### src/rtl/aux_decimator_if.sv
// Output handshake bundle of aux_decimator: averaged A/B pair plus sequence index.
// OUT_VALID/OUT_READY: a transfer happens on every posedge where both are high;
// data stays stable while OUT_VALID is high and OUT_READY is low.
interface aux_decimator_if #(
  parameter int A_W = 8,
  parameter int B_W = 15
) ();
  logic           OUT_VALID;
  logic           OUT_READY;
  logic [A_W-1:0] OUT_A;
  logic [B_W-1:0] OUT_B;
  logic [15:0]    OUT_SEQ;

  modport master (output OUT_VALID, output OUT_A, output OUT_B, output OUT_SEQ, input OUT_READY);
  modport slave  (input OUT_VALID, input OUT_A, input OUT_B, input OUT_SEQ, output OUT_READY);
endinterface

### src/rtl/aux_decimator.sv
// Box-averages 2^LOG2N AUX_A/AUX_B samples per channel and queues the averaged
// pairs in a show-ahead FIFO; pairs that find the FIFO full are dropped and counted.
module aux_decimator #(
  parameter int LOG2N      = 5,
  parameter int DEPTH_LOG2 = 2,
  parameter int A_W        = 8,
  parameter int B_W        = 15
) (
  input  logic                  CLK,
  input  logic                  n_RES,
  input  logic                  SMP_EN,
  input  logic [A_W-1:0]        AUX_A,
  input  logic [B_W-1:0]        AUX_B,
  aux_decimator_if.master       out_if,
  output logic [DEPTH_LOG2:0]   LEVEL,
  output logic [7:0]            OVF_CNT
);
  localparam int DEPTH = 1 << DEPTH_LOG2;
  localparam int N     = 1 << LOG2N;
  // A one-bit counter is kept for LOG2N=0; it stays at 0 so every strobe closes a window.
  localparam int CNT_W = (LOG2N > 0) ? LOG2N : 1;
  localparam logic [CNT_W-1:0]    CNT_LAST = CNT_W'(N - 1);
  localparam logic [DEPTH_LOG2:0] LVL_FULL = (DEPTH_LOG2 + 1)'(DEPTH);

  logic [A_W+LOG2N-1:0] acc_a, sum_a;
  logic [B_W+LOG2N-1:0] acc_b, sum_b;
  logic [CNT_W-1:0]     cnt;
  logic [15:0]          seq;
  logic [A_W-1:0]       avg_a;
  logic [B_W-1:0]       avg_b;
  logic                 close, push, pop, full, empty, wr_en;

  logic [DEPTH_LOG2:0]   wr_ptr, rd_ptr;
  logic [DEPTH_LOG2-1:0] wr_idx, rd_idx;
  logic [A_W-1:0]        mem_a   [DEPTH];
  logic [B_W-1:0]        mem_b   [DEPTH];
  logic [15:0]           mem_seq [DEPTH];

  always_comb begin
    sum_a = acc_a + (A_W + LOG2N)'(AUX_A);
    sum_b = acc_b + (B_W + LOG2N)'(AUX_B);
    avg_a = A_W'(sum_a >> LOG2N);
    avg_b = B_W'(sum_b >> LOG2N);
    close = (cnt == CNT_LAST);
    push  = SMP_EN & close;
  end

  always_ff @(posedge CLK or negedge n_RES) begin
    if (!n_RES) begin
      acc_a <= '0;
      acc_b <= '0;
      cnt   <= '0;
      seq   <= '0;
    end else if (SMP_EN) begin
      if (close) begin
        acc_a <= '0;
        acc_b <= '0;
        cnt   <= '0;
        seq   <= seq + 16'd1;
      end else begin
        acc_a <= sum_a;
        acc_b <= sum_b;
        cnt   <= cnt + 1'b1;
      end
    end
  end

  always_comb begin
    wr_idx = wr_ptr[DEPTH_LOG2-1:0];
    rd_idx = rd_ptr[DEPTH_LOG2-1:0];
    LEVEL  = wr_ptr - rd_ptr;
    empty  = (wr_ptr == rd_ptr);
    full   = (LEVEL == LVL_FULL);
    pop    = ~empty & out_if.OUT_READY;
    // A pop in the same cycle frees the slot, so a full FIFO still accepts the push.
    wr_en  = push & (~full | pop);
  end

  always_ff @(posedge CLK or negedge n_RES) begin
    if (!n_RES) begin
      wr_ptr  <= '0;
      rd_ptr  <= '0;
      OVF_CNT <= '0;
    end else begin
      if (wr_en) wr_ptr <= wr_ptr + 1'b1;
      if (pop)   rd_ptr <= rd_ptr + 1'b1;
      if (push && !wr_en && OVF_CNT != 8'hFF) OVF_CNT <= OVF_CNT + 8'd1;
    end
  end

  always_ff @(posedge CLK) begin
    if (wr_en) begin
      mem_a[wr_idx]   <= avg_a;
      mem_b[wr_idx]   <= avg_b;
      mem_seq[wr_idx] <= seq;
    end
  end

  // Head is read straight from storage; an empty FIFO presents zeros.
  always_comb begin
    out_if.OUT_VALID = ~empty;
    out_if.OUT_A     = empty ? '0 : mem_a[rd_idx];
    out_if.OUT_B     = empty ? '0 : mem_b[rd_idx];
    out_if.OUT_SEQ   = empty ? '0 : mem_seq[rd_idx];
  end
endmodule

### src/flat_wrapper.sv
// flat-port wrapper written by rule: the top's interface ports become plain ports
module aux_decimator_flat 
#(
  parameter int LOG2N      = 5,
  parameter int DEPTH_LOG2 = 2,
  parameter int A_W        = 8,
  parameter int B_W        = 15
)
  (CLK, n_RES, SMP_EN, AUX_A, AUX_B, LEVEL, OVF_CNT, out_if_OUT_VALID, out_if_OUT_A, out_if_OUT_B, out_if_OUT_SEQ, out_if_OUT_READY);
  aux_decimator_if #(.A_W(A_W), .B_W(B_W)) out_if_i ();
  input  logic CLK;
  input  logic n_RES;
  input  logic SMP_EN;
  input  logic [A_W-1:0] AUX_A;
  input  logic [B_W-1:0] AUX_B;
  output logic [DEPTH_LOG2:0] LEVEL;
  output logic [7:0] OVF_CNT;
  output wire logic [$bits(out_if_i.OUT_VALID)-1:0] out_if_OUT_VALID;
  output wire logic [$bits(out_if_i.OUT_A)-1:0] out_if_OUT_A;
  output wire logic [$bits(out_if_i.OUT_B)-1:0] out_if_OUT_B;
  output wire logic [$bits(out_if_i.OUT_SEQ)-1:0] out_if_OUT_SEQ;
  input wire logic [$bits(out_if_i.OUT_READY)-1:0] out_if_OUT_READY;
  assign out_if_OUT_VALID = out_if_i.OUT_VALID;
  assign out_if_OUT_A = out_if_i.OUT_A;
  assign out_if_OUT_B = out_if_i.OUT_B;
  assign out_if_OUT_SEQ = out_if_i.OUT_SEQ;
  assign out_if_i.OUT_READY = out_if_OUT_READY;
  aux_decimator #(.LOG2N(LOG2N), .DEPTH_LOG2(DEPTH_LOG2), .A_W(A_W), .B_W(B_W)) u_core (.CLK(CLK), .n_RES(n_RES), .SMP_EN(SMP_EN), .AUX_A(AUX_A), .AUX_B(AUX_B), .out_if(out_if_i), .LEVEL(LEVEL), .OVF_CNT(OVF_CNT));
endmodule
### config.mk
export PLATFORM = ihp-sg13g2
export DESIGN_NAME = aux_decimator_flat
export DESIGN_NICKNAME = d
export VERILOG_FILES = /design/src/rtl/aux_decimator_if.sv /design/src/rtl/aux_decimator.sv /design/src/flat_wrapper.sv
export SDC_FILE = /design/constraint.sdc
export NUM_CORES = 1
export LEC_CHECK = 0
export BUFFER_PORTS_ARGS = -buffer_cell sg13g2_buf_2
export CAP_MARGIN = 10
export CORE_ASPECT_RATIO = 0.5
export CORE_MARGIN = 20
export CORE_UTILIZATION = 65
export DETAILED_ROUTE_END_ITERATION = 16
export HOLD_SLACK_MARGIN = 0.08
export PLACE_DENSITY = 0.91
export REMOVE_ABC_BUFFERS = 1
export SLEW_MARGIN = 20
export SYNTH_ARGS = -nofsm -noshare
export SYNTH_HDL_FRONTEND = slang
export SYNTH_SLANG_ARGS = --single-unit
### constraint.sdc
create_clock -name CLK -period 4.54 [get_ports CLK]
set_input_delay 0.454 -clock CLK [delete_from_list [all_inputs] [get_ports CLK]]
set_output_delay 0.454 -clock CLK [all_outputs]
set_load 0.01 [all_outputs]
Word level (Yosys, flattened, before mapping)
Memory sizes are Yosys's and may differ from the RTL's.
Index checks and enable logic that the tools add are counted.
{ "word_totals": {"mem_bits_rw": 156, "mem_count": 3, "word_cells": 40, "register_bits": 68, "in_bits": 27, "out_inout_bits": 51} }
{ "mem_list": {"columns": ["memory", "depth", "width", "read_ports", "rd_clocked_by_memory_dff", "wr", "line", "rtl"], "rows": [
  ["u_core.mem_seq", 4, 16, 1, 0, 1, "aux_decimator.sv:37", "logic [15:0] mem_seq [DEPTH];"],
  ["u_core.mem_b", 4, 15, 1, 0, 1, "aux_decimator.sv:36", "logic [B_W-1:0] mem_b [DEPTH];"],
  ["u_core.mem_a", 4, 8, 1, 0, 1, "aux_decimator.sv:35", "logic [A_W-1:0] mem_a [DEPTH];"]
]} }
{ "classes": {"mux": 8, "n_eq_ne": 4, "bitwise_logic": 6, "n_reduce_logical": 4, "add_sub_neg": 8} }
{ "op_table": {"columns": ["cell", "n"], "rows": [
  ["$add 20x15->20", 1],
  ["$mux 20", 1],
  ["$add 16x1->16 const B", 1],
  ["$mux 16", 1],
  ["$mux 15", 1],
  ["$add 13x8->13", 1],
  ["$mux 13", 1],
  ["$add 8x1->8 const B", 1],
  ["$mux 8", 1],
  ["$ne 8x8->1 const B", 1],
  ["$add 3x1->3 const B", 2],
  ["$add 5x1->5 const B", 1],
  ["$eq 5x5->1 const B", 1],
  ["$mux 5", 1],
  ["$and 1x1->1", 3],
  ["$eq 3x3->1", 1],
  ["$eq 3x3->1 const B", 1],
  ["$sub 3x3->3", 1],
  ["$logic_and 1x1->1", 2],
  ["$mux 1", 2],
  ["$not 1->1", 2],
  ["$reduce_and 2->1", 1],
  ["$logic_not 1->1", 1],
  ["$or 1x1->1", 1]
]} }

Depth between registers and ports, before layout
Gate-level depths: netlist of the first run.
{ "logic_depth": {"depth_word": 8, "depth_mapped": 13, "depth_no_buf": 8} }

Least setup slack after synthesis of the first run
OpenSTA, ideal clock, no wires.
{ "synth_path": {"path_type": "input to register", "start": "input SMP_EN", "end": "register u_core.seq[15]", "setup_ps": 123, "path_stages": 13, "arrival_time_ps": 1887, "n_path_buf": 5, "slack_ps": 2530, "cell_sequence": "buf_8 > nand3_1 > buf_2 > nor3_1 > and4_1 > buf_2 > and4_1 > buf_2 > and2_1 > and2_1 > buf_2 > nand4_1 > xnor2_1"} }
{ "synth_via": {"elab_chain_cells": 1} }
{ "synth_rtl": {"columns": ["item", "line", "rtl"], "rows": [
  ["start: declaration", "flat_wrapper.sv:13", "input logic SMP_EN;"],
  ["$reduce_and 2->1 (no line)", null, null],
  ["end signal: assignment", "aux_decimator.sv:59", "seq <= seq + 16'd1;"],
  ["end: declaration", "aux_decimator.sv:28", "logic [15:0] seq;"]
]} }
Every way passes these cells.
A chain may end at the register's enable or synchronous reset.

Final worst setup path of the first run
{ "layout_path": {"start": "register u_core.rd_ptr[0]", "end": "output out_if_OUT_A[0]"} }
{ "layout_via": {"elab_chain_cells": 2} }
{ "layout_rtl": {"columns": ["item", "line", "rtl"], "rows": [
  ["start: declaration", "aux_decimator.sv:33", "logic [DEPTH_LOG2:0] wr_ptr, rd_ptr;"],
  ["start signal: assignment", "aux_decimator.sv:86", "if (pop) rd_ptr <= rd_ptr + 1'b1;"],
  ["$mem_v2 4x8 / $eq 3x3->1 (equally long branches)", null, null],
  ["$mux 8 *", "aux_decimator.sv:102", "out_if.OUT_A = empty ? '0 : mem_a[rd_idx];"],
  ["end: declaration", "flat_wrapper.sv:19", "output wire logic [$bits(out_if_i.OUT_A)-1:0] out_if_OUT_A;"]
]} }
Every way passes the cells marked *; elsewhere a longest branch is shown, timed or not.

==> results of run 1 <==
[synthesized netlist by cell type]
cell	n	area (um2)
nor2b_1	11	99.8
nand2b_1	18	163
nand3b_1	5	63.5
nor2_1	53	385
a22oi_1	12	130
buf_2	8	72.6
buf_8	1	23.6
mux2_1	101	1830
nand3_1	33	299
o21ai_1	87	789
nand4_1	12	131
a21o_1	10	127
a221oi_1	14	203
and3_1	6	76.2
mux4_1	39	1490
nand2_2	1	10.9
nand2_1	103	748
dfrbpq_1	224	11000
buf_1	89	646
or3_1	2	25.4
and2_1	62	562
and4_1	3	43.5
xor2_1	27	392
a21oi_2	5	72.6
inv_1	29	158
xnor2_1	56	813
nor4_1	3	32.7
or2_1	7	63.5
nor3_1	15	136
tiehi	1	7.26
or4_1	2	29.0
a21oi_1	46	417
[worst min-delay path: stages, from the launching register on]
cell and delay (ps):
dfrbpq_1 170, nand2_1 40, o21ai_1 40
[registers in the layout, summed over array words and instances (netlist names)]
signal / flops
u_core.mem_a: 32
u_core.wr_ptr: 3
u_core.mem_seq: 64
u_core.mem_b: 60
u_core.acc_b: 20
u_core.rd_ptr: 3
u_core.seq: 16
u_core.acc_a: 13
u_core.OVF_CNT: 8
u_core.cnt: 5
[final cells by class]
| type | count | area, um2 | area share, % |
|---|---|---|---|
| clock buffer | 33 | 1390 | 5.77 |
| inverter | 29 | 158 | 0.656 |
| multi-input combinational | 733 | 9130 | 38.0 |
| sequential | 224 | 11000 | 45.6 |
| tie | 156 | 1130 | 4.71 |
| timing repair buffer | 156 | 1270 | 5.29 |
[power by group]
part	switching, mW	total (mW)	internal (mW)
sequential	0.189	3.23	3.04
clock	0.548	1.52	0.972
combinational	0.862	1.66	0.795
total	1.60	6.41	4.81
[worst min-delay path by stage]
stage | from | endpoint | slack [ps] | cells past startpoint
floorplan | u_core.cnt[4] | u_core.cnt[4] | 260 | 1
global placement | u_core.cnt[4] | u_core.cnt[4] | 270 | 1
detailed placement | u_core.mem_b[1][10] | u_core.mem_b[1][10] | 280 | 2
CTS | u_core.mem_b[1][10] | u_core.mem_b[1][10] | 280 | 2
global route | u_core.cnt[4] | u_core.cnt[4] | 300 | 1
finish | u_core.mem_b[1][10] | u_core.mem_b[1][10] | 280 | 2
[cells by family after synthesis]
kind of cell | Yosys count
DFF | 224
buffers and inverters | 127
and+or+nand+nor | 336
muxes | 140
AOI/OAI and AO/OA | 174
other | 1
xor gates and xnor gates | 83
[per-layer routing]
layer / GRT usage [%] / share of wire, % / wire, um / up-vias
Metal5: 0 / 0.077 / 30 / -
Metal4: 0.522 / 4.2 / 1640 / 6
Metal3: 15.3 / 41 / 15800 / 305
Metal2: 25.8 / 55 / 21300 / 4026
Metal1: - / - / - / 4297
[metrics by stage]
| stage | cells | power [mW] | area (um2) | hold WS [ps] | setup WS (ps) |
|---|---|---|---|---|---|
| after floorplan | 1142 | 4.49 | 21400 | 256 | 1020 |
| after global placement | 1298 | 4.78 | 22700 | 267 | 2210 |
| after detailed placement | 1298 | 4.85 | 22700 | 278 | 2110 |
| after CTS | 1331 | 6.38 | 24100 | 285 | 1940 |
| after global routing | 1331 | 6.61 | 24100 | 298 | 1830 |
| final | 1331 | 6.41 | 24100 | 285 | 1970 |
==> flow_metrics.env, run 1 <==
export IMPL_outcome="finished, final reports clean"
export IMPL_ys_seq_area_share_pct=52.2
export IMPL_grt_pass1_wl_um=60900
export IMPL_nNetsFinal=1360
export IMPL_final_setup_tns_ps=0
export IMPL_final_common_cell="dfrbpq_1"
export IMPL_ys_warn_count=1
export IMPL_path_delay_family="buffers and inverters"
export IMPL_fillers=1073
export IMPL_synthDistinctLibCells=32
export IMPL_hold_path_class="reg -> reg"
export IMPL_finish_utilization_pct=78.3
export IMPL_slowest_stage="buf_1"
export IMPL_timing_worst_setup_path_type="reg -> out"
export IMPL_r2r_slack_ps=2360
export IMPL_crit_fanout=7
export IMPL_cpPeakStageDelay_ps=390
export IMPL_crit_top_cell="buf_1"
export IMPL_wire_per_inst_um=29.1
export IMPL_cp_num_buf_inv=4
export IMPL_globalRouteOverflowTotal=0
export IMPL_postCtsHoldBufs=0
export IMPL_clk_pin_slew_ps=30
export IMPL_fin_crit_sh_pct=56.6
export IMPL_path_depth=6
export IMPL_rr_startpoint="u_core.cnt[0]"
export IMPL_most_common_layout_cells="dfrbpq_1 (224), tiehi (156), nand2_1 (103), mux2_1 (101), o21ai_1 (87)"
export IMPL_drt_wl_total_um=38800
export IMPL_worstSetupEndpointType="primary output"
export IMPL_worst_ep_required_time_ps=4090
export IMPL_reg2reg_to="u_core.mem_a[1][1]"
export IMPL_h_tree_depth=2
export IMPL_grt_pass1_vias=8897
export IMPL_leakage_nw=601
export IMPL_drc=0
export IMPL_core_area_um2=30700
export IMPL_io_buffers=77
export IMPL_drt_pass1_iterations=4
export IMPL_synth_mux_area_fraction_pct=15.8
export IMPL_cts_resized=0
export IMPL_vias=8634
export IMPL_drive_above_1_share_pct=8.72
export IMPL_tap_cells=0
export IMPL_finClkSkew_ps=7.99
export IMPL_finalCriticalPeriod_ps=2570
export IMPL_gp_congestion=0.482
export IMPL_finalMaxSlewViolations=0
export IMPL_max_freq_mhz=389
export IMPL_num_io_pins=78
export IMPL_dieArea_um2=49200
export IMPL_fp_dieW_um=294
export IMPL_endpoint="out_if_OUT_A[0]"
export IMPL_worst_r2r_cell_count=9
export IMPL_cp_start_kind="register"
export IMPL_yosys_area_share_xor_xnor_pct=5.73
export IMPL_synth_area_um2=21000
export IMPL_cts_made_buffers=33
export IMPL_syn_area_per_cell_um2=19.4
export IMPL_rsz0062_at_grt="no"
export IMPL_postCtsSetupBuffers=0
export IMPL_startpoint="u_core.rd_ptr[0]"
export IMPL_cts_max_path_buffers=3
export IMPL_row_count=32
export IMPL_grt_max_degree=9
export IMPL_cts_tree="built"
export IMPL_clkLatencyLatePin_ps=300
export IMPL_antenna_found_initial=0
export IMPL_cts_root_buf="buf_8"
export IMPL_final_hold_viol_count=0
export IMPL_cap_violations=0
export IMPL_synth_comb_area_leader="multiplexers"
export IMPL_cts_sinks=224
export IMPL_cp_arrival_ps=2120
export IMPL_synth_compound_area_share_pct=8.28
export IMPL_grtUsageTotal_pct=10.1
export IMPL_tightest_slew_ps=418
export IMPL_syn_inst=1085
export IMPL_slew_limit_headroom_pct=83.3
export IMPL_antenna_cells=0
export IMPL_hpwl_um=28500
export IMPL_synthToLayoutAreaGrowth_pct=14.5
export IMPL_initialDrtViolationCount=489
export IMPL_crit_chain="buf_1 > buf_1 > buf_1 > mux4_1 > and2_1 > buf_2"
export IMPL_powerDensity_nw_per_um2=266
export IMPL_avgViaCountPerCell=6.49
export IMPL_vdd_ir_drop_max_uv=8600
export IMPL_antenna_left=0
export IMPL_drv_fanout=0
export IMPL_start_util_pct=68.4
export IMPL_report_final_setup_viol=0
export IMPL_synth_seq_cells=224
export IMPL_synthSimpleGateAreaFrac_pct=13.7
export IMPL_die_h_um=167
No activity file was read; power rests on OpenSTA's default activity.
==> run 2, diff against run 1 <==
CORE_UTILIZATION = 60   (was 65)
PLACE_DENSITY = 0.85   (was 0.91)
clock period = 2.6 ns   (was 4.54 ns; I/O delays follow)
==> flow_metrics.env, run 2 (same netlist as run 1, synthesis figures left out) <==
export IMPL_io_buffers=77
export IMPL_h_tree_depth=2
export IMPL_total_power_mw=11.1
export IMPL_drive_above_1_share_pct=8.98
export IMPL_leakage_nw=782
export IMPL_cts_tree="built"
export IMPL_hp_start="out_if_OUT_READY"
export IMPL_postCtsSetupBuffers=0
export IMPL_hpwl_um=27200
export IMPL_synthToLayoutAreaGrowth_pct=14.7
export IMPL_crit_fanout=8
export IMPL_num_io_pins=78
export IMPL_cts_max_path_buffers=3
export IMPL_final_common_cell="dfrbpq_1"
export IMPL_fp_dieW_um=305
export IMPL_clkLatencyLatePin_ps=300
export IMPL_cp_arrival_ps=1850
export IMPL_hold_depth=3
export IMPL_rsz0062_at_grt="no"
export IMPL_wire_per_inst_um=27.5
export IMPL_tap_cells=0
export IMPL_grt_max_degree=9
export IMPL_cts_resized=0
export IMPL_cp_start_kind="register"
export IMPL_timing_worst_setup_path_type="reg -> out"
export IMPL_largest_reg_flops=64
export IMPL_drv_fanout=0
export IMPL_grt_pass1_vias=8563
export IMPL_grt_pass1_wl_um=57500
export IMPL_fin_crit_sh_pct=81.1
export IMPL_antenna_left=0
export IMPL_timing_hold_ws_ps=191
export IMPL_hold_path_class="in -> reg"
export IMPL_reg2reg_to="u_core.mem_a[1][6]"
export IMPL_vdd_ir_drop_max_uv=11600
export IMPL_initialDrtViolationCount=412
export IMPL_slew_limit_headroom_pct=81.5
export IMPL_powerDensity_nw_per_um2=460
export IMPL_die_h_um=172
export IMPL_vias=8339
export IMPL_dieArea_um2=52500
export IMPL_finalMaxSlewViolations=0
export IMPL_regMostFlops="u_core.mem_seq"
export IMPL_hold_path_end="u_core.rd_ptr[1]"
export IMPL_grtUsageTotal_pct=8.99
export IMPL_finClkSkew_ps=14.6
export IMPL_r2r_slack_ps=510
export IMPL_globalRouteOverflowTotal=0
export IMPL_drc=0
export IMPL_nNetsFinal=1365
export IMPL_outcome="finished, final reports clean"
export IMPL_drt_wl_total_um=36800
export IMPL_largest_registers="u_core.mem_seq (64), u_core.mem_b (60), u_core.mem_a (32)"
export IMPL_postCtsHoldBufs=0
export IMPL_report_final_setup_viol=0
export IMPL_antenna_cells=0
export IMPL_most_common_layout_cells="dfrbpq_1 (224), tiehi (156), nand2_1 (103), mux2_1 (101), o21ai_1 (87)"
export IMPL_worst_r2r_cell_count=8
export IMPL_max_freq_mhz=474
export IMPL_final_hold_viol_count=0
export IMPL_cts_root_buf="buf_8"
export IMPL_core_area_um2=34000
export IMPL_tightest_slew_ps=463
export IMPL_fillers=1435
export IMPL_worst_ep_required_time_ps=2340
export IMPL_cts_made_buffers=33
export IMPL_cap_violations=0
export IMPL_worstSetupEndpointType="primary output"
export IMPL_clk_pin_slew_ps=30
export IMPL_avgViaCountPerCell=6.24
export IMPL_drt_pass1_iterations=5
export IMPL_cts_sinks=224
export IMPL_finalCriticalPeriod_ps=2110
export IMPL_gp_congestion=0.476
export IMPL_row_count=34
export IMPL_rr_startpoint="u_core.acc_a[0]"
export IMPL_start_util_pct=61.8
export IMPL_antenna_found_initial=0
-- run 2: power breakdown --
group | switching, mW | internal, mW
Sequential | 0.323 | 5.31
Clock | 0.950 | 1.70
Combinational | 1.41 | 1.39
-- run 2: routing by layer --
layer	routed length, um	global-route usage [%]
Metal5	13	0
Metal4	1190	0.195
Metal3	15000	13.1
Metal2	20600	24.1
-- run 2: cell type report --
class,instances,area (um2),share of cell area (%)
flip-flops and latches,224,11000,45.5
multi-input cells,733,9130,37.9
clock buffers,33,1390,5.76
repair buffers,161,1320,5.48
tie cells,156,1130,4.70
inverters,29,158,0.655
-- run 2: critical path, cell delays in order (launching register included) --
cell	delay, ps
dfrbpq_1	240
buf_1	170
nor2b_1	90
nor3_1	170
nand2_1	180
buf_1	160
buf_1	160
buf_1	180
and2_1	110
buf_2	80
-- run 2: how the worst max path moves through the flow --
stage / cells after the start / start / slack [ps] / end
floorplan: 4 / u_core.rd_ptr[0] / -920 / u_core.mem_a[0][0]
global placement: 9 / SMP_EN / 600 / u_core.seq[15]
detailed placement: 9 / SMP_EN / 520 / u_core.seq[15]
CTS: 9 / u_core.rd_ptr[1] / 450 / out_if_OUT_A[6]
global route: 9 / u_core.rd_ptr[1] / 290 / out_if_OUT_A[6]
finish: 9 / u_core.rd_ptr[1] / 490 / out_if_OUT_A[6]
-- run 2: stage by stage --
step | worst slack [ps] | utilization, % | instances | cell area (um2) | setup TNS [ps]
5_1_grt | 286 | 70.9 | 1336 | 24100 | 0
2_1_floorplan | -916 | - | 1142 | 21400 | -44050
3_3_place_gp | 597 | 66.8 | 1303 | 22700 | 0
6_report | 490 | 70.9 | 1336 | 24100 | 0
4_1_cts | 454 | 70.9 | 1336 | 24100 | 0
3_5_place_dp | 519 | 66.8 | 1303 | 22700 | 0
